### config.mk
export PLATFORM = asap7
export DESIGN_NAME = vga_scan_controller
export DESIGN_NICKNAME = d
export VERILOG_FILES = /design/src/rtl/vga_scan_controller_pkg.sv /design/src/rtl/vga_scan_controller_mod_counter.sv /design/src/rtl/vga_scan_controller.sv
export SDC_FILE = /design/constraint.sdc
export NUM_CORES = 1
export LEC_CHECK = 0
export BUFFER_PORTS_ARGS = -buffer_cell BUFx4_ASAP7_75t_R
export CAP_MARGIN = 20
export CORE_MARGIN = 2
export CORE_UTILIZATION = 58
export CORNER = TC
export CTS_CLUSTER_DIAMETER = 20
export DETAILED_ROUTE_END_ITERATION = 8
export PLACE_DENSITY = 0.85
export SYNTH_ARGS = -nofsm -noshare
export SYNTH_HDL_FRONTEND = slang
export SYNTH_SLANG_ARGS = --single-unit
### constraint.sdc
# times in ps, capacitances in fF
create_clock -name clk -period 640 [get_ports clk]
set_input_delay 128 -clock clk [delete_from_list [all_inputs] [get_ports clk]]
set_output_delay 128 -clock clk [all_outputs]
set_load 10 [all_outputs]
### src/rtl/vga_scan_controller_pkg.sv
// Shared VGA timing defaults, colour type and a small window-compare helper
// used by the scan controller.
package vga_pkg;

    localparam int DEF_H_VISIBLE = 640;
    localparam int DEF_H_FRONT   = 16;
    localparam int DEF_H_SYNC    = 96;
    localparam int DEF_H_BACK    = 48;
    localparam int DEF_V_VISIBLE = 480;
    localparam int DEF_V_FRONT   = 10;
    localparam int DEF_V_SYNC    = 2;
    localparam int DEF_V_BACK    = 33;

    localparam int DEF_H_TOTAL    = DEF_H_VISIBLE + DEF_H_FRONT + DEF_H_SYNC + DEF_H_BACK;
    localparam int DEF_V_TOTAL    = DEF_V_VISIBLE + DEF_V_FRONT + DEF_V_SYNC + DEF_V_BACK;
    localparam int DEF_HS_START   = DEF_H_VISIBLE + DEF_H_FRONT;
    localparam int DEF_HS_END     = DEF_HS_START + DEF_H_SYNC;
    localparam int DEF_VS_START   = DEF_V_VISIBLE + DEF_V_FRONT;
    localparam int DEF_VS_END     = DEF_VS_START + DEF_V_SYNC;

    typedef logic [2:0] rgb_t;
    localparam rgb_t BLACK = 3'b000;

    // Unsigned half-open window test: lo <= v < hi.
    function automatic logic in_window(input logic [9:0] v, input int lo, input int hi);
        return (int'(v) >= lo) && (int'(v) < hi);
    endfunction

endpackage

### src/rtl/vga_scan_controller_mod_counter.sv
// Modulo-N counter with enable, synchronous reset and a wrap pulse that is
// high on the enabled cycle where the count returns to zero.
module mod_counter #(
    parameter int N = 2,
    parameter int W = (N > 1) ? $clog2(N) : 1
) (
    input  logic         clk,
    input  logic         reset,
    input  logic         en,
    output logic [W-1:0] cnt,
    output logic         wrap
);

    assign wrap = en && (cnt == W'(N - 1));

    always_ff @(posedge clk) begin
        if (reset)
            cnt <= '0;
        else if (wrap)
            cnt <= '0;
        else if (en)
            cnt <= cnt + W'(1);
    end

endmodule

### src/rtl/vga_scan_controller.sv
// 640x480 VGA scan generator: pixel-rate counters, blanked colour register,
// active-low syncs and a one-clock frame tick.
module vga_scan_controller
    import vga_pkg::*;
#(
    parameter int CLK_DIV   = 2,
    parameter int H_VISIBLE = DEF_H_VISIBLE,
    parameter int H_FRONT   = DEF_H_FRONT,
    parameter int H_SYNC    = DEF_H_SYNC,
    parameter int H_BACK    = DEF_H_BACK,
    parameter int V_VISIBLE = DEF_V_VISIBLE,
    parameter int V_FRONT   = DEF_V_FRONT,
    parameter int V_SYNC    = DEF_V_SYNC,
    parameter int V_BACK    = DEF_V_BACK
) (
    input  logic       clk,
    input  logic       reset,
    output logic [9:0] row,
    output logic [9:0] col,
    output logic       visible,
    input  logic [2:0] rgb_in,
    output logic [2:0] rgb_out,
    output logic       hsync_n,
    output logic       vsync_n,
    output logic       frame_tick
);

    localparam int H_TOTAL  = H_VISIBLE + H_FRONT + H_SYNC + H_BACK;
    localparam int V_TOTAL  = V_VISIBLE + V_FRONT + V_SYNC + V_BACK;
    localparam int HS_START = H_VISIBLE + H_FRONT;
    localparam int HS_END   = HS_START + H_SYNC;
    localparam int VS_START = V_VISIBLE + V_FRONT;
    localparam int VS_END   = VS_START + V_SYNC;
    localparam int DIV_W    = (CLK_DIV > 1) ? $clog2(CLK_DIV) : 1;

    logic [DIV_W-1:0] div_cnt;
    logic             div_wrap_unused;
    logic             pix_ce;
    logic [9:0]       h_cnt;
    logic [9:0]       v_cnt;
    logic             h_wrap;
    logic             v_wrap;

    mod_counter #(.N(CLK_DIV), .W(DIV_W)) u_div (
        .clk   (clk),
        .reset (reset),
        .en    (1'b1),
        .cnt   (div_cnt),
        .wrap  (div_wrap_unused)
    );

    assign pix_ce = (div_cnt == DIV_W'(CLK_DIV - 1));

    mod_counter #(.N(H_TOTAL), .W(10)) u_h (
        .clk   (clk),
        .reset (reset),
        .en    (pix_ce),
        .cnt   (h_cnt),
        .wrap  (h_wrap)
    );

    // Line counter steps once per completed line; its wrap marks end of frame.
    mod_counter #(.N(V_TOTAL), .W(10)) u_v (
        .clk   (clk),
        .reset (reset),
        .en    (h_wrap),
        .cnt   (v_cnt),
        .wrap  (v_wrap)
    );

    assign row     = v_cnt;
    assign col     = h_cnt;
    assign visible = (int'(h_cnt) < H_VISIBLE) && (int'(v_cnt) < V_VISIBLE);

    // Colour and syncs share one register stage so they stay aligned at the pins.
    always_ff @(posedge clk) begin
        if (reset) begin
            rgb_out    <= BLACK;
            hsync_n    <= 1'b1;
            vsync_n    <= 1'b1;
            frame_tick <= 1'b0;
        end else begin
            frame_tick <= v_wrap;
            if (pix_ce) begin
                rgb_out <= visible ? rgb_in : BLACK;
                hsync_n <= !in_window(h_cnt, HS_START, HS_END);
                vsync_n <= !in_window(v_cnt, VS_START, VS_END);
            end
        end
    end

endmodule

==> Word level (Yosys, flattened, before mapping) <==
Index checks and enable logic that the tools add are counted.
W data, S select, Z words.
{ "word_totals": {"out_inout_bits": 27, "wordCells": 29, "inputBits": 5, "reg_bits": 27} }
{ "op_classes": {"addsub": 3, "eq_ne": 2, "n_lt_le_gt_ge": 6, "mux": 1, "reduce_logical": 10} }
{ "ops": {"columns": ["operator", "count"], "rows": [
  ["$add A10 B1 Y10 const B", 2],
  ["$eq A10 B10 Y1 const B", 2],
  ["$lt A10 B10 Y1 const B", 2],
  ["$lt A10 B9 Y1 const B", 2],
  ["$ge A10 B10 Y1 const B", 1],
  ["$ge A10 B9 Y1 const B", 1],
  ["$reduce_or A2 Y1", 3],
  ["$logic_and A1 B1 Y1", 5],
  ["$mux W3", 1],
  ["$logic_not A1 Y1", 2],
  ["$add A1 B1 Y1 const B", 1]
]} }

==> Longest topological paths before layout <==
Gate-level depths: netlist of the first run.
{ "logic_depth": {"ltp_word": 4, "depth_mapped": 6, "ltp_nobuf": 5} }

==> Modules after synthesis <==
From an unflattened synthesis of the first run, not the netlist that was laid out.
{ "unflattened": {"hier_cells": 161, "hier_area_um2": 20.004} }
{ "modules_own_cells": {"columns": ["module", "seq_area_each_um2", "cells_per_inst", "instances", "area_each_um2"], "rows": [
  ["mod_counter (u_v)", 2.916, 60, 1, 7.757],
  ["mod_counter (u_h)", 2.916, 57, 1, 7.100],
  ["vga_scan_controller", 1.750, 39, 1, 4.389],
  ["mod_counter (u_div)", 0.292, 5, 1, 0.758]
]} }

==> Least setup slack after synthesis of the first run <==
Ideal clock, no wire load.
{ "synth_path": {"path_type": "reg2out", "startpoint": "register u_v.cnt[5]", "endpoint": "output port visible", "path_stages_with_launch": 5, "required_time_ps": 512.0, "t_arrival_ps": 181.8, "n_path_buf": 1, "setup_slack_ps": 330.2, "cell_sequence": "DFFHQNx1 > OR3x1 > OR2x2 > AND3x1 > BUFx2"} }
{ "synth_between": {"elab_chain_cells": 2} }
{ "synth_lines": {"columns": ["item", "line_no", "text"], "rows": [
  ["start, declared", "vga_scan_controller_mod_counter.sv:10", "output logic [W-1:0] cnt,"],
  ["start signal, assigned", "vga_scan_controller_mod_counter.sv:22", "cnt <= cnt + W'(1);"],
  ["$lt A10 B9 Y1", "vga_scan_controller.sv:73", "assign visible = (int'(h_cnt) < H_VISIBLE) && (int'(v_cnt) < V_VISIBLE);"],
  ["$logic_and A1 B1 Y1", "vga_scan_controller.sv:73", null],
  ["end, declared", "vga_scan_controller.sv:20", "output logic visible,"]
]} }
Every way passes these cells.

==> Worst setup path in the final report of the first run <==
Ends and elaborated chain as after synthesis.

==> insert_results.sql, run 1 <==
INSERT INTO impl_metrics (metric_group, metric, value, unit) VALUES
('clock_tree', 'ctsResizeCount', '0', ''),
('setup_path', 'path_class', 'flop to primary output', ''),
('pwr', 'power.share.switching', '0.245', ''),
('yosys', 'post_synth_instance_area', '18.8', 'um2'),
('pwr', 'leakage', '24.4', 'nW'),
('clock_tree', 'cts_tree', 'built', ''),
('clock_tree', 'tritoncts.num_buffers', '3', ''),
('yosys', 'synthDominantCellAreaShare', '0.418', ''),
('routing', 'drt_pre_antenna_iters', '3', ''),
('layout', 'drive_gt1_frac', '0.372', ''),
('routing', 'dr.first_iter.drc_count', '40', ''),
('job', 'drv_cap', '0', ''),
('floorplan', 'floorplan.die.width', '9.70', 'um'),
('pwr', 'vdd_drop_max', '1880', 'uV'),
('pwr', 'post-layout-total-power', '0.0790', 'mW'),
('run_status', 'status', 'finished, final reports clean', ''),
('yosys', 'synthesis.yosys.warnings', '1', ''),
('layout', 'layout.filler_cells', '158', ''),
('floorplan', 'floorplan.rows', '20', ''),
('sta', 'final_max_slew_viols', '0', ''),
('clock_tree', 'clk_transition_reported_paths', '42', 'ps'),
('yosys', 'post-synth-top-area-cell', 'DFFHQNx1_ASAP7_75t_R', ''),
('layout', 'diodes', '0', ''),
('grt', 'globalRoute.totalOverflow', '0', ''),
('floorplan', 'die-height', '9.70', 'um'),
('setup_path', 'cp_cell_sequence', 'OR3x1 > OR2x2 > AND3x1 > BUFx4', ''),
('pwr', 'internal_power', '0.0596', 'mW'),
('setup_path', 'largest_stage_delay_worst_path', '73', 'ps'),
('floorplan', 'pin_count', '32', ''),
('yosys', 'yosys.cell_count.top_type', 'INVx1_ASAP7_75t_R', ''),
('yosys', 'yosys.cell_types.count', '25', ''),
('setup_path', 'critical-path-slowest-cell', 'DFFHQNx1_ASAP7_75t_R', ''),
('pwr', 'part_of_the_total_power_dissipated_in_the_clock_network', '0.261', ''),
('sta', 'max_slew_margin', '0.787', ''),
('routing', 'drc_errors', '0', ''),
('yosys', 'synthTopCellsByCount', 'INVx1_ASAP7_75t_R (29), DFFHQNx1_ASAP7_75t_R (27), AND3x1_ASAP7_75t_R (16), AND2x2_ASAP7_75t_R (11), XNOR2x2_ASAP7_75t_R (10)', ''),
('sta', 'setup-violations-final', '0', ''),
('yosys', 'proportion_of_synthesized_flip_flops_having_asynchronous_set_or_reset', '0', ''),
('clock_tree', 'cts_hold_buffers', '0', ''),
('pwr', 'net_switching_component_of_the_power', '0.0194', 'mW'),
('sta', 'clock.fmax', '2.57', 'GHz'),
('sta', 'period_minus_slack', '389', 'ps'),
('yosys', 'ys_top_cells_by_area', 'DFFHQNx1_ASAP7_75t_R (42%), XNOR2x2_ASAP7_75t_R (8.5%), AND3x1_ASAP7_75t_R (7.4%)', ''),
('pwr', 'power.combinational.fraction', '0.090', ''),
('clock_tree', 'source_to_sink_clock_delay_at_the_later_pin_of_the_worst_skew_pair', '51', 'ps'),
('layout', 'seq_area', '7.87', 'um2'),
('yosys', 'synthesis.nets', '154', ''),
('setup_path', 'worst_setup_path_end_kind', 'primary output', ''),
('sta', 'timing.final.hold_violations', '0', ''),
('sta', 'grt_setup_unrepaired', 'no', ''),
('placed_design', 'post-dp-hpwl', '287', 'um'),
('setup_path', 'critical_path_required', '512', 'ps'),
('grt', 'grt_pass1_wl', '565', 'um'),
('routing', 'wirelength', '356', 'um'),
('routing', 'routedLengthm2', '151', 'um'),
('clock_tree', 'tritoncts_num_sinks', '27', ''),
('sta', 'setup-tns-final', '0', 'ps'),
('setup_path', 'worst-path-buf-inv', '1', ''),
('setup_path', 'critical_path_arrival', '261', 'ps'),
('yosys', 'synthesis.instances', '149', ''),
('routing', 'vias_per_cell', '6.15', ''),
('setup_path', 'dominant_delay_contributor_by_cell_family_on_the_critical_path', 'simple AND/OR/NAND/NOR gates', ''),
('min_path', 'hp-class', 'flop to flop', ''),
('pwr', 'power_density', '3420', 'mW/mm2'),
('floorplan', 'initial_utilization', '0.621', ''),
('yosys', 'avgSynthCellArea', '0.126', 'um2'),
('setup_path', 'critical_path.max_fanout', '5', ''),
('floorplan', 'die-area', '94.0', 'um2'),
('routing', 'post_drt_wl_per_cell', '1.62', 'um'),
('yosys', 'dominantRegCellSynth', 'DFFHQNx1_ASAP7_75t_R', ''),
('yosys', 'synthesis_stage_register_bit_count', '27', '');
-- layer usage --
layer	vias to the layer above	GRT usage	share of wire
M1	546	-	-
M2	717	0.0993	0.42
M3	73	0.0844	0.45
M4	17	0.0212	0.098
M5	0	0.0143	0.028
M6	0	0	0
M7	-	0	0
-- worst paths after layout --
| path | startpoint | endpoint | slack (ps) | cells after the start |
|---|---|---|---|---|
| max | u_v.cnt[5]$_SDFFE_PP0P_ | visible | 251 | 4 |
| min | vsync_n$_SDFFE_PP1P_ | vsync_n$_SDFFE_PP1P_ | 52 | 1 |
| max reg2reg | u_div.cnt$_SDFF_PP0_ | u_v.cnt[6]$_SDFFE_PP0P_ | 350 | 5 |
| min reg2reg | vsync_n$_SDFFE_PP1P_ | vsync_n$_SDFFE_PP1P_ | 52 | 1 |
-- kinds of logic (layout without fill, tap and decap cells) --
logic type | Yosys count | count (layout) | synth area share
buffers and inverters | 33 | 64 | 0.0868
AOI/OAI and AO/OA | 15 | 15 | 0.0868
xor gates and xnor gates | 11 | 11 | 0.0937
DFF | 27 | 27 | 0.418
and+or+nand+nor | 63 | 63 | 0.314
-- layout make-up --
cell class	instances	share of cell area
inverter	29	0.0550
clock buffer	4	0.0126
tap	40	0.0505
multi-input combinational	89	0.404
sequential	27	0.341
timing repair buffer	31	0.137
-- worst reg2reg max path: cells and delay by family (launching register included) --
| kind | cells | stage delay (ps) |
|---|---|---|
| flops | 1 | 80 |
| simple gates | 3 | 131 |
| compound gates | 2 | 81 |
-- power by group through the flow --
stage	Combinational [mW]	Sequential, mW	Clock, mW
detailed placement	0.00718	0.0536	0
finish	0.00714	0.0513	0.0206
CTS	0.00718	0.0513	0.0209
global placement	0.00713	0.0536	0
global route	0.00740	0.0513	0.0220
floorplan	0.00540	0.0533	0
-- flip-flops by register name (all words and copies together), names as in the netlist --
| signal | cells |
|---|---|
| frame_tick | 1 |
| rgb_out | 3 |
| u_v.cnt | 10 |
| hsync_n | 1 |
| vsync_n | 1 |
| u_div.cnt | 1 |
| u_h.cnt | 10 |
-- metrics by stage --
stage | area, um2 | hold WS, ps | util | setup WS (ps) | std cells
2_1_floorplan | 18.8 | 51.6 | - | 330 | 149
3_3_place_gp | 22.8 | 53.2 | 0.751 | 319 | 216
3_5_place_dp | 22.8 | 53.5 | 0.751 | 315 | 216
4_1_cts | 23.1 | 51.9 | 0.761 | 251 | 220
5_1_grt | 23.1 | 55.5 | 0.761 | 242 | 220
6_report | 23.1 | 51.6 | 0.761 | 251 | 220
-- cells in the final DEF, fill, tap and decap left out, drive strengths merged --
master,count
BUF,35
INV,29
DFFHQN,27
AND3,16
AND2,13
XNOR2,10
NOR2,9
OR3,6
NAND2,6
AND4,4
AO32,4
OR2,3
AO21,3
AND5,3
AOI21,3
OAI21,2
OA21,2
OR5,2
XOR2,1
OR4,1
OA211,1
(Power assumes the default switching activity.)
==> inputs of run 2 (changes only) <==
- CORE_UTILIZATION: 58 -> 54
- PLACE_DENSITY: 0.85 -> 0.8
- clock period: 640 -> 380 ps (I/O delays scaled with it)
==> run 2 against run 1 <==
Sequential cell count unchanged. Via count down 2.1%. Largest power group unchanged. Design area up 0.25%. Worst hold slack worse by 3.6 ps. Core utilization down 6.1 points. Setup slack worse by 210 ps. Sequential share of layout area down 0.086 points. Count of clock-buffer cells in the layout unchanged. Sequential power up 68%. Clock skew down 0.28 ps. Clock power up 73%. Register-to-register slack worse by 260 ps.
==> insert_results.sql, run 2 (synthesis gave the netlist of run 1 again) <==
INSERT INTO impl_metrics (metric_group, metric, value, unit) VALUES
('sta', 'max_slew_margin', '0.786', ''),
('floorplan', 'floorplan.die.width', '9.90', 'um'),
('clock_tree', 'cts_hold_buffers', '0', ''),
('sta', 'worst_pin_slew', '68.4', 'ps'),
('floorplan', 'initial_utilization', '0.569', ''),
('setup_path', 'critical_path_required', '304', 'ps'),
('pwr', 'power_frac_seq', '0.645', ''),
('layout', 'syn2layout_area_growth', '22.9', '%'),
('setup_path', 'cp_cell_sequence', 'OR3x1 > OR2x2 > AND3x1 > BUFx4', ''),
('placed_design', 'place_congestion', '0.514', ''),
('setup_path', 'timing.critical_path.from_type', 'flop', ''),
('pwr', 'vdd_drop_max', '3390', 'uV'),
('routing', 'vias_post_dr', '1324', ''),
('sta', 'clock_skew', '4.61', 'ps'),
('layout', 'leading_cell_type_in_the_layout_fill_and_taps_excluded', 'BUFx4_ASAP7_75t_R', ''),
('grt', 'grt_util_m4', '0.0168', ''),
('min_path', 'timing.hold.worst_endpoint', 'rgb_out[1]$_SDFFE_PP0P_', ''),
('sta', 'timing.final.hold_violations', '0', ''),
('routing', 'post_drt_wl_per_cell', '1.61', 'um'),
('grt', 'grt_pass1_wl', '580', 'um'),
('layout', 'commonest_cells_after_routing_fill_and_taps_aside', 'BUFx4_ASAP7_75t_R (31), INVx1_ASAP7_75t_R (29), DFFHQNx1_ASAP7_75t_R (27)', ''),
('floorplan', 'die-height', '9.90', 'um'),
('setup_path', 'dominant_delay_contributor_by_cell_family_on_the_critical_path', 'simple AND/OR/NAND/NOR gates', ''),
('layout', 'final_net_count', '186', ''),
('pwr', 'power_density', '5790', 'mW/mm2'),
('placed_design', 'numPortBuffers', '31', ''),
('routing', 'wirelength', '358', 'um'),
('clock_tree', 'clk_transition_reported_paths', '45', 'ps'),
('sta', 'setup-tns-final', '0', 'ps'),
('clock_tree', 'postCtsSetupBuffers', '0', ''),
('sta', 'final_max_slew_viols', '0', ''),
('setup_path', 'worst-path-buf-inv', '1', ''),
('placed_design', 'dp.cells', '218', ''),
('pwr', 'power.share.switching', '0.250', ''),
('setup_path', 'critical-path-slowest-cell', 'DFFHQNx1_ASAP7_75t_R', ''),
('setup_path', 'regToRegStartpoint', 'u_div.cnt$_SDFF_PP0_', ''),
('pwr', 'power.combinational.fraction', '0.090', ''),
('routing', 'routedLengthm2', '150', 'um'),
('floorplan', 'core_footprint', '33.1', 'um2'),
('pwr', 'leakage', '24.4', 'nW'),
('routing', 'dr.first_iter.drc_count', '27', ''),
('sta', 'min_period_over_period', '0.890', ''),
('setup_path', 'reg_to_reg_endpoint', 'u_v.cnt[6]$_SDFFE_PP0P_', ''),
('grt', 'grt_busiest_layer', 'M2', ''),
('min_path', 'number_of_instances_on_the_worst_hold_path', '2', ''),
('clock_tree', 'source_to_sink_clock_delay_at_the_later_pin_of_the_worst_skew_pair', '51', 'ps'),
('setup_path', 'critical_path.max_fanout', '5', ''),
('setup_path', 'reg2reg_setup_slack', '93', 'ps'),
('grt', 'number_of_global_route_vias_before_repair', '1250', ''),
('placed_design', 'post-dp-hpwl', '294', 'um'),
('setup_path', 'reg2regPathDepth', '5', ''),
('routing', 'detail_route_antenna_nets', '0', ''),
('job', 'drv_cap', '0', ''),
('grt', 'm2_usage', '0.103', ''),
('min_path', 'min_from', 'rgb_in[1]', ''),
('clock_tree', 'cts_tree', 'built', ''),
('clock_tree', 'tritoncts_num_sinks', '27', ''),
('setup_path', 'worst_setup_path_end_kind', 'primary output', ''),
('run_status', 'status', 'finished, final reports clean', ''),
('sta', 'period_minus_slack', '338', 'ps'),
('routing', 'routed-wl-m3', '162', 'um'),
('clock_tree', 'cts_root_buffer', 'BUFx2_ASAP7_75t_R', ''),
('layout', 'drive_gt1_frac', '0.372', ''),
('routing', 'wl_m4', '34', 'um'),
('layout', 'largestRegisters', 'u_h.cnt x10, u_v.cnt x10, rgb_out x3', ''),
('floorplan', 'floorplan.rows', '21', ''),
('clock_tree', 'ctsResizeCount', '0', ''),
('setup_path', 'path_class', 'flop to primary output', ''),
('sta', 'clock.fmax', '2.96', 'GHz'),
('layout', 'fin_cells', '222', ''),
('floorplan', 'pin_count', '32', ''),
('routing', 'drt_pre_antenna_iters', '2', ''),
('min_path', 'hp-class', 'input pin to flop', ''),
('floorplan', 'die-area', '98.1', 'um2'),
('grt', 'globalRoute.totalOverflow', '0', ''),
('grt', 'globalRouteTotalUtil', '0.0442', ''),
('clock_tree', 'ctsLongestPathBuffers', '2', ''),
('routing', 'vias_per_cell', '5.96', ''),
('setup_path', 'critical_path_arrival', '262', 'ps'),
('sta', 'setup-violations-final', '0', ''),
('pwr', 'internal_power', '0.100', 'mW'),
('clock_tree', 'h-tree-depth', '1', ''),
('pwr', 'part_of_the_total_power_dissipated_in_the_clock_network', '0.266', ''),
('grt', 'grt_util_m3', '0.0827', ''),
('grt', 'grt_max_degree', '15', ''),
('layout', 'diodes', '0', ''),
('clock_tree', 'tritoncts.num_buffers', '3', ''),
('routing', 'drc_errors', '0', ''),
('layout', 'layout.filler_cells', '177', ''),
('pwr', 'net_switching_component_of_the_power', '0.0335', 'mW'),
('sta', 'grt_setup_unrepaired', 'no', ''),
('setup_path', 'largest_stage_delay_worst_path', '74', 'ps');
## run 2: cell counts in the layout (fill, tap and decap cells not counted)
No cell type changed its count.
## run 2: final cells by class
class                   count  area (um2)  share of cell area
clock buffers               4       0.292              0.0126
inverters                  29        1.27              0.0548
multi-input cells          89        9.32               0.403
flip-flops and latches     27        7.87               0.340
well taps                  42        1.22              0.0529
repair buffers             31        3.16               0.137
## run 2: layer usage
layer,share of wire,vias up
M1,-,546
M2,0.42,681
M3,0.45,82
M4,0.095,15
M5,0.028,0
M6,0,0
M7,0,-
## run 2: stage by stage
step | area, um2 | worst slack (ps) | power [mW] | util | hold WS, ps
6_report | 23.1 | 41.7 | 0.134 | 0.700 | 48.0
5_1_grt | 23.1 | 33.0 | 0.137 | 0.700 | 45.0
3_3_place_gp | 22.8 | 107 | 0.102 | 0.691 | 53.0
2_1_floorplan | 18.8 | 115 | 0.0989 | - | 51.6
3_5_place_dp | 22.8 | 100 | 0.102 | 0.691 | 53.8
4_1_cts | 23.1 | 42.8 | 0.134 | 0.700 | 47.3
## run 2: how the worst max path moves through the flow
stage                            startpoint                 endpoint  slack, ps  depth (start not counted)
CTS                 u_v.cnt[5]$_SDFFE_PP0P_                  visible         43                          4
global placement       u_div.cnt$_SDFF_PP0_  u_v.cnt[6]$_SDFFE_PP0P_        107                          5
finish              u_v.cnt[5]$_SDFFE_PP0P_                  visible         42                          4
detailed placement     u_div.cnt$_SDFF_PP0_  u_v.cnt[6]$_SDFFE_PP0P_        100                          5
global route        u_v.cnt[5]$_SDFFE_PP0P_                  visible         33                          4
floorplan              u_div.cnt$_SDFF_PP0_  u_h.cnt[9]$_SDFFE_PP0P_        115                          6
## run 2: power by group through the flow
stage,logic [mW],clock network (mW),registers [mW]
2_1_floorplan,0.00909,0,0.0898
3_3_place_gp,0.0121,0,0.0902
3_5_place_dp,0.0121,0,0.0902
4_1_cts,0.0121,0.0356,0.0863
5_1_grt,0.0124,0.0377,0.0864
6_report,0.0120,0.0356,0.0864
==> inputs of run 3 (changes only) <==
- CORE_UTILIZATION: 54 -> 49
- PLACE_DENSITY: 0.8 -> 0.77
- clock period: 380 -> 302 ps (I/O delays scaled with it)
==> run 3 against run 2 <==
Core utilization is 3.0 points lower. Wire length is 7.3% higher. Register-to-register slack worse by 71 ps. Clock power is 110% higher. Combinational power is 42% higher. Critical path depth stayed put. Clock skew is 0.86 ps higher.
==> insert_results.sql, run 3 (synthesis gave the netlist of run 1 again) <==
INSERT INTO impl_metrics (metric_group, metric, value, unit) VALUES
('sta', 'min_period_over_period', '0.970', ''),
('min_path', 'min_from', 'rgb_in[0]', ''),
('sta', 'grt_setup_unrepaired', 'no', ''),
('pwr', 'power_density', '8270', 'mW/mm2'),
('sta', 'setup-tns-final', '0', 'ps'),
('min_path', 'number_of_instances_on_the_worst_hold_path', '2', ''),
('pwr', 'leakage', '26.6', 'nW'),
('layout', 'post-route-util', '0.670', ''),
('grt', 'globalRoute.totalOverflow', '0', ''),
('sta', 'timing.final.hold_violations', '0', ''),
('setup_path', 'reg2regPathDepth', '5', ''),
('clock_tree', 'clk_transition_reported_paths', '47', 'ps'),
('grt', 'grt_pass1_wl', '618', 'um'),
('setup_path', 'worst-path-buf-inv', '1', ''),
('layout', 'drive_gt1_frac', '0.399', ''),
('floorplan', 'die-height', '10.2', 'um'),
('layout', 'commonest_cells_after_routing_fill_and_taps_aside', 'BUFx4_ASAP7_75t_R (30), INVx1_ASAP7_75t_R (29), DFFHQNx1_ASAP7_75t_R (27)', ''),
('routing', 'route.top_layer_used', 'M5', ''),
('sta', 'final_max_slew_viols', '0', ''),
('floorplan', 'floorplan.die.width', '10.2', 'um'),
('placed_design', 'post-dp-hpwl', '310', 'um'),
('floorplan', 'initial_utilization', '0.519', ''),
('clock_tree', 'tritoncts_num_sinks', '27', ''),
('placed_design', 'place_congestion', '0.506', ''),
('routing', 'vias_per_cell', '5.87', ''),
('setup_path', 'dominant_delay_contributor_by_cell_family_on_the_critical_path', 'simple AND/OR/NAND/NOR gates', ''),
('sta', 'period_minus_slack', '293', 'ps'),
('routing', 'post_drt_wl_per_cell', '1.66', 'um'),
('run_status', 'status', 'finished, final reports clean', ''),
('sta', 'max_slew_margin', '0.787', ''),
('layout', 'largestRegisters', 'u_h.cnt x10, u_v.cnt x10, rgb_out x3', ''),
('routing', 'detail_route_antenna_nets', '0', ''),
('clock_tree', 'cts_hold_buffers', '0', ''),
('placed_design', 'numPortBuffers', '31', ''),
('placed_design', 'post-place-ws', '30.2', 'ps'),
('setup_path', 'largest_stage_delay_worst_path', '64', 'ps'),
('setup_path', 'critical_path.max_fanout', '4', ''),
('setup_path', 'timing.critical_path.from_type', 'flop', ''),
('floorplan', 'floorplan.rows', '22', ''),
('routing', 'vias_post_dr', '1361', ''),
('sta', 'setup-violations-final', '0', ''),
('pwr', 'vdd_drop_max', '3560', 'uV'),
('setup_path', 'critical_path_required', '242', 'ps'),
('routing', 'drt_pre_antenna_iters', '2', ''),
('job', 'drv_cap', '0', ''),
('routing', 'wirelength', '384', 'um'),
('floorplan', 'pin_count', '32', ''),
('clock_tree', 'cts_tree', 'built', ''),
('layout', 'diodes', '0', ''),
('clock_tree', 'cts_root_buffer', 'BUFx2_ASAP7_75t_R', ''),
('routing', 'dr.first_iter.drc_count', '24', ''),
('routing', 'routedLengthm2', '154', 'um'),
('grt', 'globalRouteTotalUtil', '0.0467', ''),
('routing', 'routed-wl-m3', '179', 'um'),
('sta', 'clock.fmax', '3.41', 'GHz'),
('floorplan', 'core_footprint', '36.2', 'um2'),
('clock_tree', 'ctsLongestPathBuffers', '2', ''),
('routing', 'drc_errors', '0', ''),
('layout', 'final_cell_area', '24.3', 'um2'),
('sta', 'worst_slack', '8.94', 'ps'),
('setup_path', 'worst_setup_path_startpoint', 'u_v.cnt[5]$_SDFFE_PP0P_', ''),
('pwr', 'post-layout-total-power', '0.201', 'mW'),
('layout', 'syn2layout_area_growth', '29.0', '%'),
('sta', 'worst_pin_slew', '68.1', 'ps'),
('clock_tree', 'h-tree-depth', '1', ''),
('routing', 'wl_m4', '36', 'um'),
('setup_path', 'critical_path_arrival', '233', 'ps'),
('setup_path', 'cp_cell_sequence', 'OR3x1 > OR2x2 > AND3x1 > BUFx4f', ''),
('setup_path', 'path_class', 'flop to primary output', ''),
('setup_path', 'regToRegStartpoint', 'u_h.cnt[1]$_SDFFE_PP0P_', ''),
('grt', 'grt_max_degree', '17', ''),
('placed_design', 'place_area', '23.3', 'um2'),
('setup_path', 'critical-path-slowest-cell', 'DFFHQNx1_ASAP7_75t_R', ''),
('min_path', 'hp-class', 'input pin to flop', ''),
('setup_path', 'critical_path_cell_count', '4', ''),
('clock_tree', 'source_to_sink_clock_delay_at_the_later_pin_of_the_worst_skew_pair', '53', 'ps'),
('sta', 'clock_skew', '5.48', 'ps'),
('grt', 'number_of_global_route_vias_before_repair', '1336', ''),
('layout', 'layout.filler_cells', '192', ''),
('layout', 'leading_cell_type_in_the_layout_fill_and_taps_excluded', 'BUFx4_ASAP7_75t_R', ''),
('setup_path', 'worst_setup_path_end_kind', 'primary output', ''),
('layout', 'final_net_count', '194', ''),
('floorplan', 'die-area', '104', 'um2'),
('clock_tree', 'tritoncts.num_buffers', '3', '');
run 3: cell count changes in the layout (fill, tap and decap cells not counted):
cell,previous run,this run
BUFx2_ASAP7_75t_R,4,3
BUFx24_ASAP7_75t_R,0,1
BUFx3_ASAP7_75t_R,0,8
BUFx4_ASAP7_75t_R,31,30
BUFx4f_ASAP7_75t_R,0,1
run 3: worst register-to-register path, stage delays in order, from the launching register on:
cell and delay, ps:
DFFHQNx1_ASAP7_75t_R 72, OR5x2_ASAP7_75t_R 74, NOR2x2_ASAP7_75t_R 28, AND2x4_ASAP7_75t_R 29
AOI21x1_ASAP7_75t_R 28, OA211x2_ASAP7_75t_R 50
run 3: final timing paths:
path / endpoint / slack (ps)
worst max-delay path: visible / 9
worst min-delay path: rgb_out[0]$_SDFFE_PP0P_ / 30
worst max register to register: u_v.cnt[6]$_SDFFE_PP0P_ / 22
worst min register to register: vsync_n$_SDFFE_PP1P_ / 52
run 3: area by class of cell:
cell class	count	area (um2)	area share
Timing Repair Buffer	39	3.88	0.160
Clock buffer	4	0.656	0.0270
Inverter	29	1.27	0.0523
Tap cell	44	1.28	0.0529
Multi-Input combinational cell	89	9.32	0.384
Sequential cell	27	7.87	0.324
run 3: metal layers:
metal	up-vias	GRT usage
M6	0	0
M4	18	0.0196
M7	-	0
M3	82	0.0919
M5	0	0.0132
M1	562	-
M2	699	0.102
run 3: power breakdown:
part	switching, mW	leakage, nW	internal, mW
registers	0.000994	5.92	0.107
clock network	0.0329	0.921	0.0431
logic	0.0102	19.8	0.00678
run 3: repair_timing:
action                     CTS  global route
setup buffers                4             0
pin swaps                    1             0
gates resized for setup      0             1
setup endpoints to repair    1             1
run 3: through the flow:
step                      hold WS (ps)  cells
after floorplan                   51.6    149
after global placement            52.7    224
after detailed placement          53.9    224
after CTS                         28.9    232
after global routing              27.9    232
final                             30.5    232
